[src/rtl/mips_pc_pkg.sv]
// Shared constants and redirect-source encoding for the MIPS fetch-stage PC unit.
package mips_pc_pkg;

   localparam logic [31:0] DEF_RESET_PC   = 32'hBFC0_0000;
   localparam logic [31:0] DEF_EXC_VECTOR = 32'h8000_0180;
   localparam int          DEF_INC        = 4;

   typedef enum logic [2:0] {
      SRC_SEQ,
      SRC_BR,
      SRC_J,
      SRC_JR,
      SRC_EXC
   } redirect_src_e;

endpackage

[src/rtl/pc_nextgen_branch_target_calc.sv]
// Combinational branch target: sign-extend the 16-bit immediate, scale by 4, add to base.
module branch_target_calc #(
   parameter int XLEN = 32
) (
   input  logic [XLEN-1:0] branch_base,
   input  logic [15:0]     branch_imm,
   output logic [XLEN-1:0] signext,
   output logic [XLEN-1:0] branch_target
);

   logic signed [XLEN-1:0] sext;
   logic signed [XLEN-1:0] offset;

   assign sext          = {{(XLEN-16){branch_imm[15]}}, branch_imm};
   assign offset        = sext <<< 2;
   assign signext       = sext;
   assign branch_target = branch_base + offset;

endmodule

[src/rtl/pc_nextgen.sv]
// Fetch-stage program counter: priority redirect select, one-entry pending buffer
// for redirects arriving under stall, and misaligned jump-register fault capture.
module pc_nextgen
   import mips_pc_pkg::*;
#(
   parameter int              XLEN       = 32,
   parameter logic [XLEN-1:0] RESET_PC   = XLEN'(DEF_RESET_PC),
   parameter logic [XLEN-1:0] EXC_VECTOR = XLEN'(DEF_EXC_VECTOR),
   parameter int              INC        = DEF_INC
) (
   input  logic            clk,
   input  logic            reset_n,
   input  logic            stall,
   input  logic            exception,
   input  logic            branch_taken,
   input  logic [XLEN-1:0] branch_base,
   input  logic [15:0]     branch_imm,
   input  logic            jump,
   input  logic [25:0]     jump_index,
   input  logic            jump_reg,
   input  logic [XLEN-1:0] jump_reg_target,
   output logic [XLEN-1:0] pc,
   output logic [XLEN-1:0] pc_next_seq,
   output logic [XLEN-1:0] signext,
   output logic [XLEN-1:0] branch_target,
   output logic            redirected,
   output logic            addr_fault,
   output logic [XLEN-1:0] fault_addr
);

   function automatic logic [XLEN-1:0] align_word(input logic [XLEN-1:0] addr);
      return {addr[XLEN-1:2], 2'b00};
   endfunction

   logic [XLEN-1:0] jump_target;
   redirect_src_e   req_src;
   logic [XLEN-1:0] req_target;

   logic            pend_valid, pend_valid_d;
   redirect_src_e   pend_src, pend_src_d;
   logic [XLEN-1:0] pend_target, pend_target_d;

   logic            load;
   redirect_src_e   load_src;
   logic [XLEN-1:0] load_raw;
   logic [XLEN-1:0] pc_d;
   logic            redirected_d;
   logic            addr_fault_d;
   logic [XLEN-1:0] fault_addr_d;

   branch_target_calc #(.XLEN(XLEN)) u_btc (
      .branch_base   (branch_base),
      .branch_imm    (branch_imm),
      .signext       (signext),
      .branch_target (branch_target)
   );

   assign pc_next_seq = pc + XLEN'(INC);
   assign jump_target = {branch_base[XLEN-1:28], jump_index, 2'b00};

   always_comb begin
      req_src    = SRC_SEQ;
      req_target = pc_next_seq;
      if (exception) begin
         req_src    = SRC_EXC;
         req_target = EXC_VECTOR;
      end else if (jump_reg) begin
         req_src    = SRC_JR;
         req_target = jump_reg_target;
      end else if (jump) begin
         req_src    = SRC_J;
         req_target = jump_target;
      end else if (branch_taken) begin
         req_src    = SRC_BR;
         req_target = branch_target;
      end
   end

   // A stalled redirect is parked only if the buffer is empty, so the oldest one wins;
   // the raw target is kept so a misaligned JR still faults when it is finally applied.
   always_comb begin
      pend_valid_d  = pend_valid;
      pend_src_d    = pend_src;
      pend_target_d = pend_target;
      load          = 1'b0;
      load_src      = SRC_SEQ;
      load_raw      = pc_next_seq;
      pc_d          = pc;
      redirected_d  = 1'b0;
      addr_fault_d  = 1'b0;
      fault_addr_d  = fault_addr;

      if (req_src == SRC_EXC) begin
         load         = 1'b1;
         load_src     = SRC_EXC;
         load_raw     = EXC_VECTOR;
         pend_valid_d = 1'b0;
      end else if (stall) begin
         if (req_src != SRC_SEQ && !pend_valid) begin
            pend_valid_d  = 1'b1;
            pend_src_d    = req_src;
            pend_target_d = req_target;
         end
      end else if (pend_valid) begin
         load         = 1'b1;
         load_src     = pend_src;
         load_raw     = pend_target;
         pend_valid_d = 1'b0;
      end else if (req_src != SRC_SEQ) begin
         load     = 1'b1;
         load_src = req_src;
         load_raw = req_target;
      end

      if (load) begin
         redirected_d = 1'b1;
         if (load_src == SRC_JR) begin
            pc_d = align_word(load_raw);
            if (load_raw[1:0] != 2'b00) begin
               addr_fault_d = 1'b1;
               fault_addr_d = load_raw;
            end
         end else begin
            pc_d = load_raw;
         end
      end else if (!stall) begin
         pc_d = pc_next_seq;
      end
   end

   always_ff @(posedge clk) begin
      if (!reset_n) begin
         pc         <= RESET_PC;
         pend_valid <= 1'b0;
         redirected <= 1'b0;
         addr_fault <= 1'b0;
         fault_addr <= '0;
      end else begin
         pc         <= pc_d;
         pend_valid <= pend_valid_d;
         redirected <= redirected_d;
         addr_fault <= addr_fault_d;
         fault_addr <= fault_addr_d;
      end
   end

   always_ff @(posedge clk) begin
      pend_src    <= pend_src_d;
      pend_target <= pend_target_d;
   end

endmodule

[config.mk]
export PLATFORM = asap7
export DESIGN_NAME = pc_nextgen
export DESIGN_NICKNAME = d
export VERILOG_FILES = /design/src/rtl/mips_pc_pkg.sv /design/src/rtl/pc_nextgen_branch_target_calc.sv /design/src/rtl/pc_nextgen.sv
export SDC_FILE = /design/constraint.sdc
export NUM_CORES = 1
export LEC_CHECK = 0
export BUFFER_PORTS_ARGS = -buffer_cell BUFx2_ASAP7_75t_R
export CAP_MARGIN = 20
export CORE_MARGIN = 2
export CORE_UTILIZATION = 55
export CORNER = BC
export CTS_BUF_LIST = BUFx8_ASAP7_75t_R
export DETAILED_ROUTE_END_ITERATION = 10
export GPL_ROUTABILITY_DRIVEN = 0
export HOLD_SLACK_MARGIN = 12.0
export PLACE_DENSITY = 0.84
export SLEW_MARGIN = 20
export SYNTH_ARGS = -nofsm -noshare
export SYNTH_HDL_FRONTEND = slang
export SYNTH_SLANG_ARGS = --single-unit
[constraint.sdc]
# times in ps, capacitances in fF
create_clock -name clk -period 395 [get_ports clk]
set_input_delay 59.25 -clock clk [delete_from_list [all_inputs] [get_ports clk]]
set_output_delay 59.25 -clock clk [all_outputs]
set_load 5 [all_outputs]
== Word level (Yosys, flattened, before mapping) ==
Cells that the tools add are included.

* Register bits after elaboration: 102
* Input port bits: 113

* $add $sub $neg: 2
* Eq/ne operators: 3
* Muxes and demuxes: 25
* Bitwise gates (word level): 3
* Reductions and logical operators: 8

{| class="wikitable"
|+ Operators by type and width
! kind !! number
|-
| 2-to-1 mux 32 bit || 10
|-
| adder 32 x 3 -> 32 bit, second input constant || 1
|-
| adder 32 bit || 1
|-
| 2-to-1 mux 3 bit || 5
|-
| AND reduction 3 bit || 3
|-
| 2-to-1 mux 1 bit || 7
|-
| 2-to-1 mux 2 bit || 3
|-
| equality test 3 x 2 -> 1 bit, second input constant || 1
|-
| equality test 3 bit, second input constant || 1
|-
| NOT 1 bit || 3
|-
| nonzero test 3 bit || 1
|-
| OR reduction 3 bit || 1
|-
| inequality test 2 x 1 -> 1 bit, second input constant || 1
|-
| nonzero test 2 bit || 1
|-
| logical AND 1 bit || 1
|-
| logical NOT 1 bit || 1
|}

== Depth between registers and ports, before layout ==
Gate-level depths: netlist of the first run.

* Word-level depth: 12
* Gate-level depth with buffers: 13
* Mapped depth without buffers: 12

== Hierarchy ==
A second synthesis of the first run with hierarchy kept.

* Cell total of the unflattened synthesis: 1086
* Area total of the unflattened synthesis: 126.890 sq um

{| class="wikitable"
|+ By module, submodules not included
! module !! times used !! cells an instance !! area an instance (sq um)
|-
| pc_nextgen || 1 || 812 || 97.307
|-
| branch_target_calc || 1 || 274 || 29.583
|}

== Least setup slack after synthesis of the first run ==
OpenSTA, ideal clock, no wires.

* Path type: flip-flop to flip-flop
* From: register pc[2]
* To: register fault_addr[23]
* Data arrival time: 342.8 ps
* Required time: 384.9 ps
* Slack: 42.1 ps
* Cell stages (with the launch flop): 11
* Buffers on the path: 0
* Clock period less this slack: 352.9 ps
* Cells stage by stage: DFFHQNx1 -> OR5x2 -> OR2x6 -> OR4x2 -> OR3x2 -> XNOR2x1 -> AO221x1 -> OA211x2 -> AO21x2 -> AO221x1 -> OA211x2

* Cells in the longest elaborated chain, start to end: 9

{| class="wikitable"
|+ Ends and longest elaborated chain
! element !! line !! text
|-
| start, declared || pc_nextgen.sv:22 || <nowiki>output logic [XLEN-1:0] pc,</nowiki>
|-
| start signal, assigned || pc_nextgen.sv:139 || <nowiki>pc <= pc_d;</nowiki>
|-
| adder 32 x 3 -> 32 bit * || pc_nextgen.sv:58 || <nowiki>assign pc_next_seq = pc + XLEN'(INC);</nowiki>
|-
| net pc_next_seq[23] || pc_nextgen.sv:23 || <nowiki>output logic [XLEN-1:0] pc_next_seq,</nowiki>
|-
| 2-to-1 mux 32 bit || pc_nextgen.sv:73 || <nowiki>end else if (branch_taken) begin</nowiki>
|-
| 2-to-1 mux 32 bit || pc_nextgen.sv:70 || <nowiki>end else if (jump) begin</nowiki>
|-
| 2-to-1 mux 32 bit || pc_nextgen.sv:67 || <nowiki>end else if (jump_reg) begin</nowiki>
|-
| 2-to-1 mux 32 bit || pc_nextgen.sv:64 || <nowiki>if (exception) begin</nowiki>
|-
| 2-to-1 mux 32 bit || pc_nextgen.sv:109 || <nowiki>end else if (req_src != SRC_SEQ) begin</nowiki>
|-
| 2-to-1 mux 32 bit || pc_nextgen.sv:104 || <nowiki>end else if (pend_valid) begin</nowiki>
|-
| 2-to-1 mux 32 bit * || pc_nextgen.sv:98 || <nowiki>end else if (stall) begin</nowiki>
|-
| 2-to-1 mux 32 bit * || pc_nextgen.sv:93 || <nowiki>if (req_src == SRC_EXC) begin</nowiki>
|-
| end signal, assigned || pc_nextgen.sv:143 || <nowiki>fault_addr <= fault_addr_d;</nowiki>
|-
| end, declared || pc_nextgen.sv:28 || <nowiki>output logic [XLEN-1:0] fault_addr</nowiki>
|}

Mark *: on every way through the listed nets, which the timed path passes. The rest lies on a longest branch.
A chain may end at the register's enable or synchronous reset.

== Worst setup path in the final report of the first run ==
* From: input branch_imm[0]
* To: output branch_target[26]

* Cells in the longest elaborated chain, start to end: 1

{| class="wikitable"
|+ Ends and longest elaborated chain
! element !! line !! text
|-
| start, declared || pc_nextgen.sv:17 || <nowiki>input logic [15:0] branch_imm,</nowiki>
|-
| adder 32 bit || pc_nextgen_branch_target_calc.sv:17 || <nowiki>assign branch_target = branch_base + offset;</nowiki>
|-
| end, declared || pc_nextgen.sv:25 || <nowiki>output logic [XLEN-1:0] branch_target,</nowiki>
|}

No other way between the ends.

==> summary.md, run 1 <==
Setup violations remaining at the end of the flow were counted as 0. The post-CTS setup buffer count is 0. The relative contribution of sequential cells to total power was 37.5%.

The M2 wire length is 1200 µm, and the total of buffers placed on input and output ports is 274. When the netlist entered floorplanning its net count stood at 1,127. The number of different library cells used by synthesis comes to 46.

The core region is 209 µm². The tools report the number of global-route vias before repair as 9,390. The startpoint identified for the worst hold timing path is jump_reg_target[11]. The largest total area in the synthesized netlist belongs to DFFHQNx1_ASAP7_75t_R.

Summed over all layers, the global routing overflow is 0. Counting the buffers created by CTS gives 9. The floorplan step defined a die boundary enclosing 350 µm². Wire length of the first global-routing pass: 5260 µm.

The internal power of the cells totals 766 µW. The fraction of registers with async set/reset was 0%; the power dissipated by switching net loads was 443 µW. The total number of H-tree levels is 3, and the layout cell share with drive strength beyond 1 is 52.5%. The slack of the worst reg-to-reg path is 51 ps, and the maximum number of pins on one net before global-route repair is 35. The synthesized design devotes to its leading area cell type 25.0% of total area. In the synthesized netlist, the number of instances is 1,013.

The worst register-to-register path begins at pc[2]. In the final timing run, aggregate negative setup slack is 0 ps. Synthesized area divided by synthesized cell count: 0.117 µm². Leakage power: 94.2 nW. The final layout contains routed wiring with a total length of 3580 µm. Once layout is complete, the utilization of the core stands at 66.6%. Tracing the worst setup path back leads to its startpoint at branch_imm[0]. The average routed wire per standard cell is 2.68 µm, and the detailed-routed wire length on M3 is 1540 µm.

The number of hold-slack violations in the final timing report was 0. The tightest min-delay check is of the in2reg type. The type of element launching the critical path was an input pin. The logs give 275 for the number of ports placed on the die boundary and 77.0 µm² for the area of the multi-input gates. Setup repair after global routing left no endpoint under its margin.

In this run the worst setup path terminates at branch_target[26]. The height of the chip was 18.7 µm. The routed design uses 632 µm of M4 wire. The prevailing post-synth register cell is DFFHQNx1_ASAP7_75t_R.

Data arrives at the worst endpoint at 309 ps. The run gives 0 as the post-cts hold buffer count. The run finished with clean final reports.

In this run the critical register-to-register path is captured at fault_addr[23]. After clock tree synthesis, the clock-pin slew on the worst setup and hold paths is 16 ps. The kind of critical path was in2out. The peak supply drop is 3450 µV.

The share of total power in combinational logic was 38.9%; the cell count after placement was 1,319. By area the synthesized netlist is led by DFFHQNx1_ASAP7_75t_R (25%), OA21x2_ASAP7_75t_R (6.5%), AND2x2_ASAP7_75t_R (5.9%). The routed via count divided by cell count was 7.85; the net total in the final layout was 1,338. For this configuration, the core starts out at a cell density of 56.7%. Global router's overall resource usage: 11.8%.

Compared with the post-synthesis result, the final layout area differs by 17.4%. The final period demand of the worst path was 369 ps. The clock share of power is 23.6%, and the area occupied by registers is 29.7 µm². In the finished design, the share of the clock period the worst path needs comes to 93.3%. The iteration-0 DRC count of the detailed router is 288, and the endpoint required time on the critical path is 336 ps. The total power density per cell area is 8670 nW/µm², and the worst hold-check slack is 32.2 ps. The number of gates resized after CTS was 0.

The insertion delay to the later sink of the worst-skew pair was 44 ps; the row count was 53. The run gives 1 as the synthesis warning total. The via count of the routed design was 10,500; the detailed-router iteration count before antenna repair was 4. For this run, design rule violations remaining after detail routing come to 0. The layout has 1,222 filler cells. In this run the top signal layer used is M5. The logs give 119 µm² for the post-synthesis instance area and 69.4% for the headroom to the max-slew limit. 0 antenna diodes ended up in the layout. At the pin with the least slew margin, the transition time is 97.8 ps. The worst-case reg-to-reg path depth was 10; the final clock skew was 4.04 ps.

The library cell used as clock root buffer was BUFx8_ASAP7_75t_R. The clock sink count is 102. Excluding fillers, the count of instances in the completed layout stands at 1,335. STA classifies the critical path endpoint as an output pin. Largest buffer count on any clock path: 2.

The wire-length estimate of the detail-placed layout is 2950 µm. The register bit count reported by yosys was 102. Max-cap violations in this run came to 0. In this run the worst path has a maximum fanout of 6. The horizontal extent of the die works out to 18.7 µm. The max-slew violation total from the final report was 0. TritonCTS built the clock tree. The detail route stage leaves a number of antenna-violating nets equal to 0. After synthesis, flip-flops and latches occupy 25.0% of the total area.

The maximum achievable frequency is 2710 MHz, and the net switching fraction of the power is 36.6%.
final cells by class:
type | count | share of cell area, %
Multi-Input combinational cell | 705 | 55.2
Clock buffer | 9 | 1.13
Inverter | 109 | 3.43
Sequential cell | 102 | 21.3
Timing Repair Buffer | 297 | 15.8
Tap cell | 106 | 2.22
Clock inverter | 7 | 0.888
state kept, by name, indices dropped and copies added, names as in the netlist:
signal       cells
fault_addr      32
pc              32
pend_target     32
pend_src         3
addr_fault       1
pend_valid       1
redirected       1
cells by family after synthesis:
group	count (synthesis)	synth area share (%)
AOI/OAI and AO/OA	315	30.1
adders and majority gates	13	1.50
DFF	102	25.0
buffers and inverters	206	10.2
and+or+nand+nor	300	22.8
xor gates and xnor gates	77	10.4
worst min path at each step:
| stage | endpoint | slack, ps | cells after the start |
|---|---|---|---|
| after floorplan | pend_target[28] | 33 | 1 |
| after global placement | pend_target[28] | 34 | 1 |
| after detailed placement | pend_target[28] | 35 | 1 |
| after CTS | pend_target[11] | 33 | 3 |
| after global routing | pend_target[11] | 31 | 3 |
| final | pend_target[11] | 32 | 3 |
per-stage QoR:
stage          area [µm²]  setup slack, ps  total power, mW
5_1_grt               140             19.5             1.23
2_1_floorplan         119             42.1            0.827
6_report              140             26.4             1.21
4_1_cts               140             26.5             1.21
3_3_place_gp          137             28.0            0.932
3_5_place_dp          137             26.7            0.936
cells in the mapped netlist, types with 5 or more instances:
library cell,count
BUFx2_ASAP7_75t_R,90
OR2x2_ASAP7_75t_R,34
DFFHQNx1_ASAP7_75t_R,102
OR3x1_ASAP7_75t_R,33
AOI21x1_ASAP7_75t_R,24
OAI21x1_ASAP7_75t_R,18
OA21x2_ASAP7_75t_R,76
XOR2x2_ASAP7_75t_R,33
OA211x2_ASAP7_75t_R,32
MAJx2_ASAP7_75t_R,12
AND3x1_ASAP7_75t_R,48
NAND2x1_ASAP7_75t_R,36
XNOR2x2_ASAP7_75t_R,43
AO221x1_ASAP7_75t_R,23
AO222x2_ASAP7_75t_R,8
AND2x2_ASAP7_75t_R,80
AOI211x1_ASAP7_75t_R,5
AO32x1_ASAP7_75t_R,22
AND4x1_ASAP7_75t_R,9
AO22x1_ASAP7_75t_R,13
NOR2x1_ASAP7_75t_R,34
AO21x1_ASAP7_75t_R,80
INVx1_ASAP7_75t_R,108
OR4x1_ASAP7_75t_R,13
critical path, stage by stage:
cell,delay (ps)
BUFx2_ASAP7_75t_R,14
AND2x2_ASAP7_75t_R,17
FAx1_ASAP7_75t_R,21
INVx1_ASAP7_75t_R,11
MAJx2_ASAP7_75t_R,22
OA211x2_ASAP7_75t_R,26
OA21x2_ASAP7_75t_R,20
AO221x1_ASAP7_75t_R,35
AO222x2_ASAP7_75t_R,36
XOR2x2_ASAP7_75t_R,25
BUFx2_ASAP7_75t_R,20
cell usage in the layout (no fill, tap or decap), drive strengths merged, types with 2 or more instances in the layout:
cell type  instances
MAJ               12
AND4               9
OR3               36
OR5                4
AOI211             5
AOI21             24
NOR3               2
OAI22              3
INV              114
NOR2              34
AO31               3
AND5               2
AND3              48
AOI221             2
AND2              80
OR4               14
AO222              8
AO32              22
BUF              306
NAND2             36
OR2               35
AOI22              2
CKINVDC            2
XNOR2             44
AO21              81
DFFHQN           102
OAI21             18
OA211             32
OA21              76
AO22              13
XOR2              33
AO221             23
layer usage:
layer	vias up	track usage [%]
M6	0	0
M1	3913	-
M7	-	0
M2	5434	25.4
M5	0	4.18
M3	935	22.0
M4	192	6.61
power by group through the flow:
stage               registers, mW  clock network [mW]  logic (mW)
detailed placement          0.467                   0       0.469
finish                      0.454               0.285       0.470
global placement            0.467                   0       0.466
CTS                         0.454               0.283       0.470
floorplan                   0.465                   0       0.362
global route                0.455               0.293       0.486
(Power assumes the default switching activity.)
==> inputs of run 2 (changes only) <==
--- a/config.mk
+++ b/config.mk
@@ -7,7 +7,7 @@
 export LEC_CHECK = 0
 export BUFFER_PORTS_ARGS = -buffer_cell BUFx2_ASAP7_75t_R
 export CAP_MARGIN = 20
-export CORE_MARGIN = 2
+export CORE_MARGIN = 1
 export CORE_UTILIZATION = 55
 export CORNER = BC
 export CTS_BUF_LIST = BUFx8_ASAP7_75t_R
@@ -15,6 +15,7 @@
 export GPL_ROUTABILITY_DRIVEN = 0
 export HOLD_SLACK_MARGIN = 12.0
 export PLACE_DENSITY = 0.84
+export RECOVER_POWER = 25
 export SLEW_MARGIN = 20
 export SYNTH_ARGS = -nofsm -noshare
 export SYNTH_HDL_FRONTEND = slang
==> summary.md, run 2 (synthesis results as in run 1) <==
The number of buffers added by the clock tree synthesis step came out at 9. The worst setup path is launched from an input pin. The floorplan has 54 rows.

The tools report the library cell used as clock root buffer as BUFx8_ASAP7_75t_R. The most frequent cell on the critical path is BUFx2_ASAP7_75t_R. Counting every sink on the clock net gives 102. For this run the aggregate overflow at the end of global routing stands at 0.

The total power density per cell area is 8600 nW/µm². For the initial standard-cell utilization of the core, the log shows 55.7%. The routed layout has 10,400 vias. Setup repair after global routing left no endpoint under its margin.

The peak supply drop is 3130 µV, and the post-cts hold buffer count is 0. CTS clock-pin slew for the worst setup and hold paths: 17 ps. In the layout the commonest cells are BUFx2_ASAP7_75t_R (275), INVx1_ASAP7_75t_R (108), DFFHQNx1_ASAP7_75t_R (102).

275 I/O pins were placed. The horizontal extent of the die was 16.7 µm; the net total in the final layout was 1,335. The first detailed-routing pass took 4 iterations. The leakage power was 94.0 nW. Cell internal power was estimated by the tool at 762 µW. The floorplan step defined a core boundary enclosing 213 µm².

The most common library cell in the layout ignoring fill and taps was BUFx2_ASAP7_75t_R. The first global-routing pass estimated 4900 µm of wire. The signal on the critical path passes through BUFx2, AND2x2, FAx1, INVx1, MAJx2, OA211x2, OA21x2, AO221x1, AO222x2, XOR2x2, BUFx2. Buffers placed on the I/O ports in this run total 274. The largest registers in the layout are fault_addr x32, pc x32, pend_target x32. The die covers 279 µm².

The tools report the endpoint type of the worst setup path as an output pin. Registers are responsible for 38.0% of the overall power. Dividing the detail-routed wire length by the instance count gives 2.44 µm. The post-cts sizing count is 0, and the clock share of power is 22.9%. Along the worst path, the maximum fanout reaches 6.

For the largest buffer count on any clock path, the log shows 2. The routed via count divided by cell count is 7.81. Once the clock tree was built, the setup fixing pass inserted 0 buffers.

The run finished with clean final reports. For the maximum achievable frequency, the log shows 2720 MHz. The min-delay analysis places its worst path in the category reg2reg.

The max-slew violation total from the final report is 0, and the arrival time of data at the critical path endpoint is 309 ps. The number of maximum-capacitance constraint violations is 0, and the buffers plus inverters on the worst setup path is 3. The share of total power in combinational logic is 39.1%, and the worst hold-check slack is 34.5 ps. Summed over all failing endpoints, the final setup total negative slack is 0 ps. Highest-delay cell along the critical path: AO222x2_ASAP7_75t_R.

Global routing consumed, over all layers together, 13.6% of the routing resources. Broken down by cell family, the worst path's largest delay share belongs to compound AO/OA/AOI/OAI gates. For this block, the routed nets add up to 3250 µm of wire. TritonCTS built the clock tree.

The analysis attributes to net switching a power of 433 µW. The worst setup path is of the in2out kind. The endpoint required time on the critical path was 336 ps; the headroom to the max-slew limit was 58.7%. The layout cell share with drive strength beyond 1 was 52.4%; the count of unresolved DRC violations after routing was 0. The worst path needs 368 ps of the cycle, external delays included. Setup violations remaining at the end of the flow were counted as 0. Number of global-route vias before repair: 9,422.

At the pin with the least slew margin, the transition time is 132 ps. For the diode insertion count for antenna repair, the log shows 0. Height of the chip: 16.7 µm. The logs give 336 for the iteration-0 DRC count of the detailed router and 0 for the remaining antenna violation count. The total number of H-tree levels is 3, and the insertion delay to the later sink of the worst-skew pair is 43 ps. Once detailed placement completed, the half-perimeter wirelength came to 2660 µm. For the number of hold-slack violations in the final timing report, the log shows 0.

Of the total power, the share spent switching nets is 36.2%. In this design, the stage delay of the slowest critical-path cell is 36 ps. Compared with the post-synthesis result, the final layout area differs by 17.0%.

The share of the cycle needed by the critical path after routing came out at 93.2%. Clock skew on the completed layout was measured at 3.95 ps. Entering global routing, the biggest net connects 58 pins.
## run 2: path summary, 6_finish.rpt
check,start,end,slack (ps),cells past startpoint
max,branch_imm[0],branch_target[26],27,11
min,pend_target[28],pend_target[28],35,1
max reg2reg,pc[2],fault_addr[23],46,10
min reg2reg,pend_target[28],pend_target[28],35,1
## run 2: metal layers
layer  global-route usage [%]  up-vias  routed length, µm
M1                          -     3906                  -
M2                       32.2     5417               1140
M3                       25.8      940               1480
M4                       4.27      161                491
M5                       4.31        0                142
M6                          0        0                  0
M7                          0        -                  0
## run 2: worst register-to-register path: stages (launching register included)
cell and delay, ps:
DFFHQNx1_ASAP7_75t_R 54, OR5x2_ASAP7_75t_R 49, OR2x6_ASAP7_75t_R 27, OR4x2_ASAP7_75t_R 40, OR3x2_ASAP7_75t_R 34, XNOR2x1_ASAP7_75t_R 23
AO221x1_ASAP7_75t_R 23, OA211x2_ASAP7_75t_R 25, AO21x2_ASAP7_75t_R 22, AO221x1_ASAP7_75t_R 23, OA211x2_ASAP7_75t_R 26
## run 2: power by group through the flow
stage               Combinational [mW]  Sequential, mW  Clock [mW]
global placement                 0.463           0.466           0
floorplan                        0.362           0.465           0
CTS                              0.466           0.454       0.271
finish                           0.468           0.454       0.273
detailed placement               0.465           0.467           0
global route                     0.482           0.455       0.282
## run 2: final cells by class
| class | instances | area (µm²) |
|---|---|---|
| fillers | 1220 | 74.4 |
| multi-input cells | 705 | 77.0 |
| clock buffers | 9 | 1.57 |
| flip-flops and latches | 102 | 29.7 |
| clock inverters | 7 | 0.904 |
| inverters | 109 | 4.78 |
| well taps | 108 | 3.15 |
| repair buffers | 294 | 21.8 |
## run 2: per-stage QoR
stage | cells | area [µm²] | utilization (%) | power [mW] | setup WS [ps]
6_report | 1334 | 139 | 65.1 | 1.20 | 26.7
5_1_grt | 1334 | 139 | 65.1 | 1.22 | 19.5
4_1_cts | 1334 | 139 | 65.1 | 1.19 | 26.3
2_1_floorplan | 1013 | 119 | - | 0.827 | 42.1
3_5_place_dp | 1318 | 137 | 64.0 | 0.932 | 26.5
3_3_place_gp | 1318 | 137 | 64.0 | 0.929 | 28.4
==> inputs of run 3 (changes only) <==
--- a/config.mk
+++ b/config.mk
@@ -14,7 +14,7 @@
 export DETAILED_ROUTE_END_ITERATION = 10
 export GPL_ROUTABILITY_DRIVEN = 0
 export HOLD_SLACK_MARGIN = 12.0
-export PLACE_DENSITY = 0.84
+export PLACE_DENSITY_LB_ADDON = 0.2
 export RECOVER_POWER = 25
 export SLEW_MARGIN = 20
 export SYNTH_ARGS = -nofsm -noshare
==> summary.md, run 3 (synthesis results as in run 1) <==
Wire segments on M3 add up to 1470 µm in the final route. The startpoint identified for the worst hold timing path is jump_reg_target[11]. The run gives 1190 µm as the M2 wire length. The tools report the type of element launching the critical path as an input pin. The share of the cycle needed by the critical path after routing came out at 92.8%. The initial utilization of the core area, before any placement, comes to 55.7%. The worst setup path is captured at an output pin. In this run the critical register-to-register path is launched from pc[6]. The number of global-route vias before repair was 9,225; the iteration-0 DRC count of the detailed router was 269. The run gives 59.9% as the headroom to the max-slew limit. The maximum achievable frequency was 2730 MHz; the average routed wire per standard cell was 2.45 µm.

In this run the number of H-tree levels came out at 3. Subtracting the final worst setup slack from the clock period gives 367 ps. The tools report the post-CTS setup buffer count as 0.

The wire length of the first global-routing pass was 4840 µm. The most common library cell in the layout ignoring fill and taps was BUFx2_ASAP7_75t_R. In this run, post-CTS repair resized a total of 0 instances.

The largest registers in the layout are fault_addr x32, pc x32, pend_target x32. From left edge to right edge, the die measures 16.7 µm. Max-slew violation total from the final report: 0.

The first detailed-routing pass ran for 4 iterations. For the final database, setup skew stands at 4.48 ps. TritonCTS built the clock tree. Leaving out fill and tap cells, the most frequent cells in the layout are BUFx2_ASAP7_75t_R (274), INVx1_ASAP7_75t_R (108), DFFHQNx1_ASAP7_75t_R (102). Net total in the final layout: 1,336. Across the VDD grid, the largest voltage drop is 3240 µV.

The tools report the clock sink count as 102. The die is 16.7 µm tall. The leftover overflow at the end of global routing was 0; the total power draw was 1.19 mW. The worst hold path belongs to the class in2reg. The tools report the number of setup violations in the final report as 0. The tools report the insertion delay to the later sink of the worst-skew pair as 45 ps. Input and output buffers added on the ports amount to 274. Setup repair after global routing left no endpoint under its margin. CTS placed an instance of BUFx8_ASAP7_75t_R at the clock tree root.

The number of hold-slack violations in the final timing report is 0, and the overall die area is 279 µm². The critical path in this run is classified as in2out. The run finished with clean final reports. The row count was 54; the remaining antenna violation count was 0. Along the worst path, the maximum fanout reaches 6. The number of antenna diodes in the final layout is 0. In this run the deepest clock path goes through 2 buffers.

For the pin with the worst max-slew slack, the measured transition is 128 ps. The number of ports placed on the die boundary was 275; the overall routed net length was 3270 µm. The number of buffers added by the clock tree synthesis step came out at 9. For the maximum number of pins on one net before global-route repair, the log shows 52. After clock tree synthesis, the clock-pin slew on the worst setup and hold paths is 15 ps. Once detailed placement completed, the half-perimeter wirelength came to 2670 µm. The area of the core came out at 213 µm². The summed negative setup slack over all endpoints was 0 ps; the global router's overall resource usage was 13.6%.

Across the run, the number of max-cap violations was 0. At the worst endpoint, the required time is 336 ps. The run gives 307 ps as the arrival time of data at the critical path endpoint.

The via count of the routed design came out at 10,400. The most critical setup path has its startpoint at branch_imm[0]. Relative to the synthesized area, the layout overhead comes to 16.8%. The run gives 0 as the post-cts hold buffer count. The length of routed M4 wiring is 473 µm. The count of unresolved DRC violations after routing was 0; the total power density per cell area was 8550 nW/µm². After detailed routing, the number of vias per cell comes to 7.82. Summed over all cells, the static leakage comes to 93.9 nW. Layout cell share with drive strength beyond 1: 52.4%.
==> run 3: cell count changes in the layout (fill, tap and decap cells not counted) <==
| cell | before | now |
|---|---|---|
| INVx6_ASAP7_75t_R | 3 | 1 |
| BUFx2_ASAP7_75t_R | 275 | 274 |
| BUFx8_ASAP7_75t_R | 9 | 10 |
| INVx3_ASAP7_75t_R | 0 | 1 |
| CKINVDCx5p33_ASAP7_75t_R | 1 | 0 |
| BUFx3_ASAP7_75t_R | 17 | 19 |
==> run 3: worst paths after layout <==
check	slack (ps)	end	depth (start not counted)
setup / recovery	28	branch_target[26]	11
hold / removal	34	pend_target[11]	3
setup reg to reg	56	fault_addr[23]	10
hold reg to reg	34	pend_target[28]	1
==> run 3: worst max-delay path, stage by stage <==
cell and delay [ps]:
BUFx2_ASAP7_75t_R 14, AND2x2_ASAP7_75t_R 17, FAx1_ASAP7_75t_R 20, INVx1_ASAP7_75t_R 11, MAJx2_ASAP7_75t_R 21, OA211x2_ASAP7_75t_R 26, OA21x2_ASAP7_75t_R 20, AO221x1_ASAP7_75t_R 34
AO222x2_ASAP7_75t_R 36, XOR2x2_ASAP7_75t_R 25, BUFx2_ASAP7_75t_R 19
==> run 3: metal layers <==
layer  part of all wire [%]  vias up  track usage (%)
M7                        0        -                0
M6                        0        0                0
M5                      4.0        2             3.92
M4                       14      164             4.68
M3                       45      866             25.5
M2                       37     5489             32.4
M1                        -     3908                -
==> run 3: layout make-up <==
cell class | instances | area, µm²
clock buffers | 10 | 1.75
clock inverters | 5 | 0.423
fillers | 1281 | 74.6
inverters | 109 | 4.78
multi-input cells | 705 | 77.0
flip-flops and latches | 102 | 29.7
well taps | 108 | 3.15
repair buffers | 295 | 21.9
==> run 3: through the flow <==
stage                     utilization [%]  area [µm²]  hold slack [ps]  cells  setup slack (ps)
final                                65.0         139             34.3   1334              28.5
after global routing                 65.0         139             33.7   1334              22.2
after CTS                            65.0         139             34.1   1334              27.2
after detailed placement             64.0         137             34.3   1319              27.6
after global placement               64.0         137             34.2   1319              29.0
after floorplan                         -         119             33.4   1013              42.1
==> run 3: power by group <==
group          switching [mW]  internal, mW  total [mW]  leakage, nW
Sequential             0.0234         0.431       0.455         16.1
Combinational           0.253         0.215       0.468         75.9
Clock                   0.143         0.122       0.265         1.83
Total                   0.419         0.768        1.19         93.9
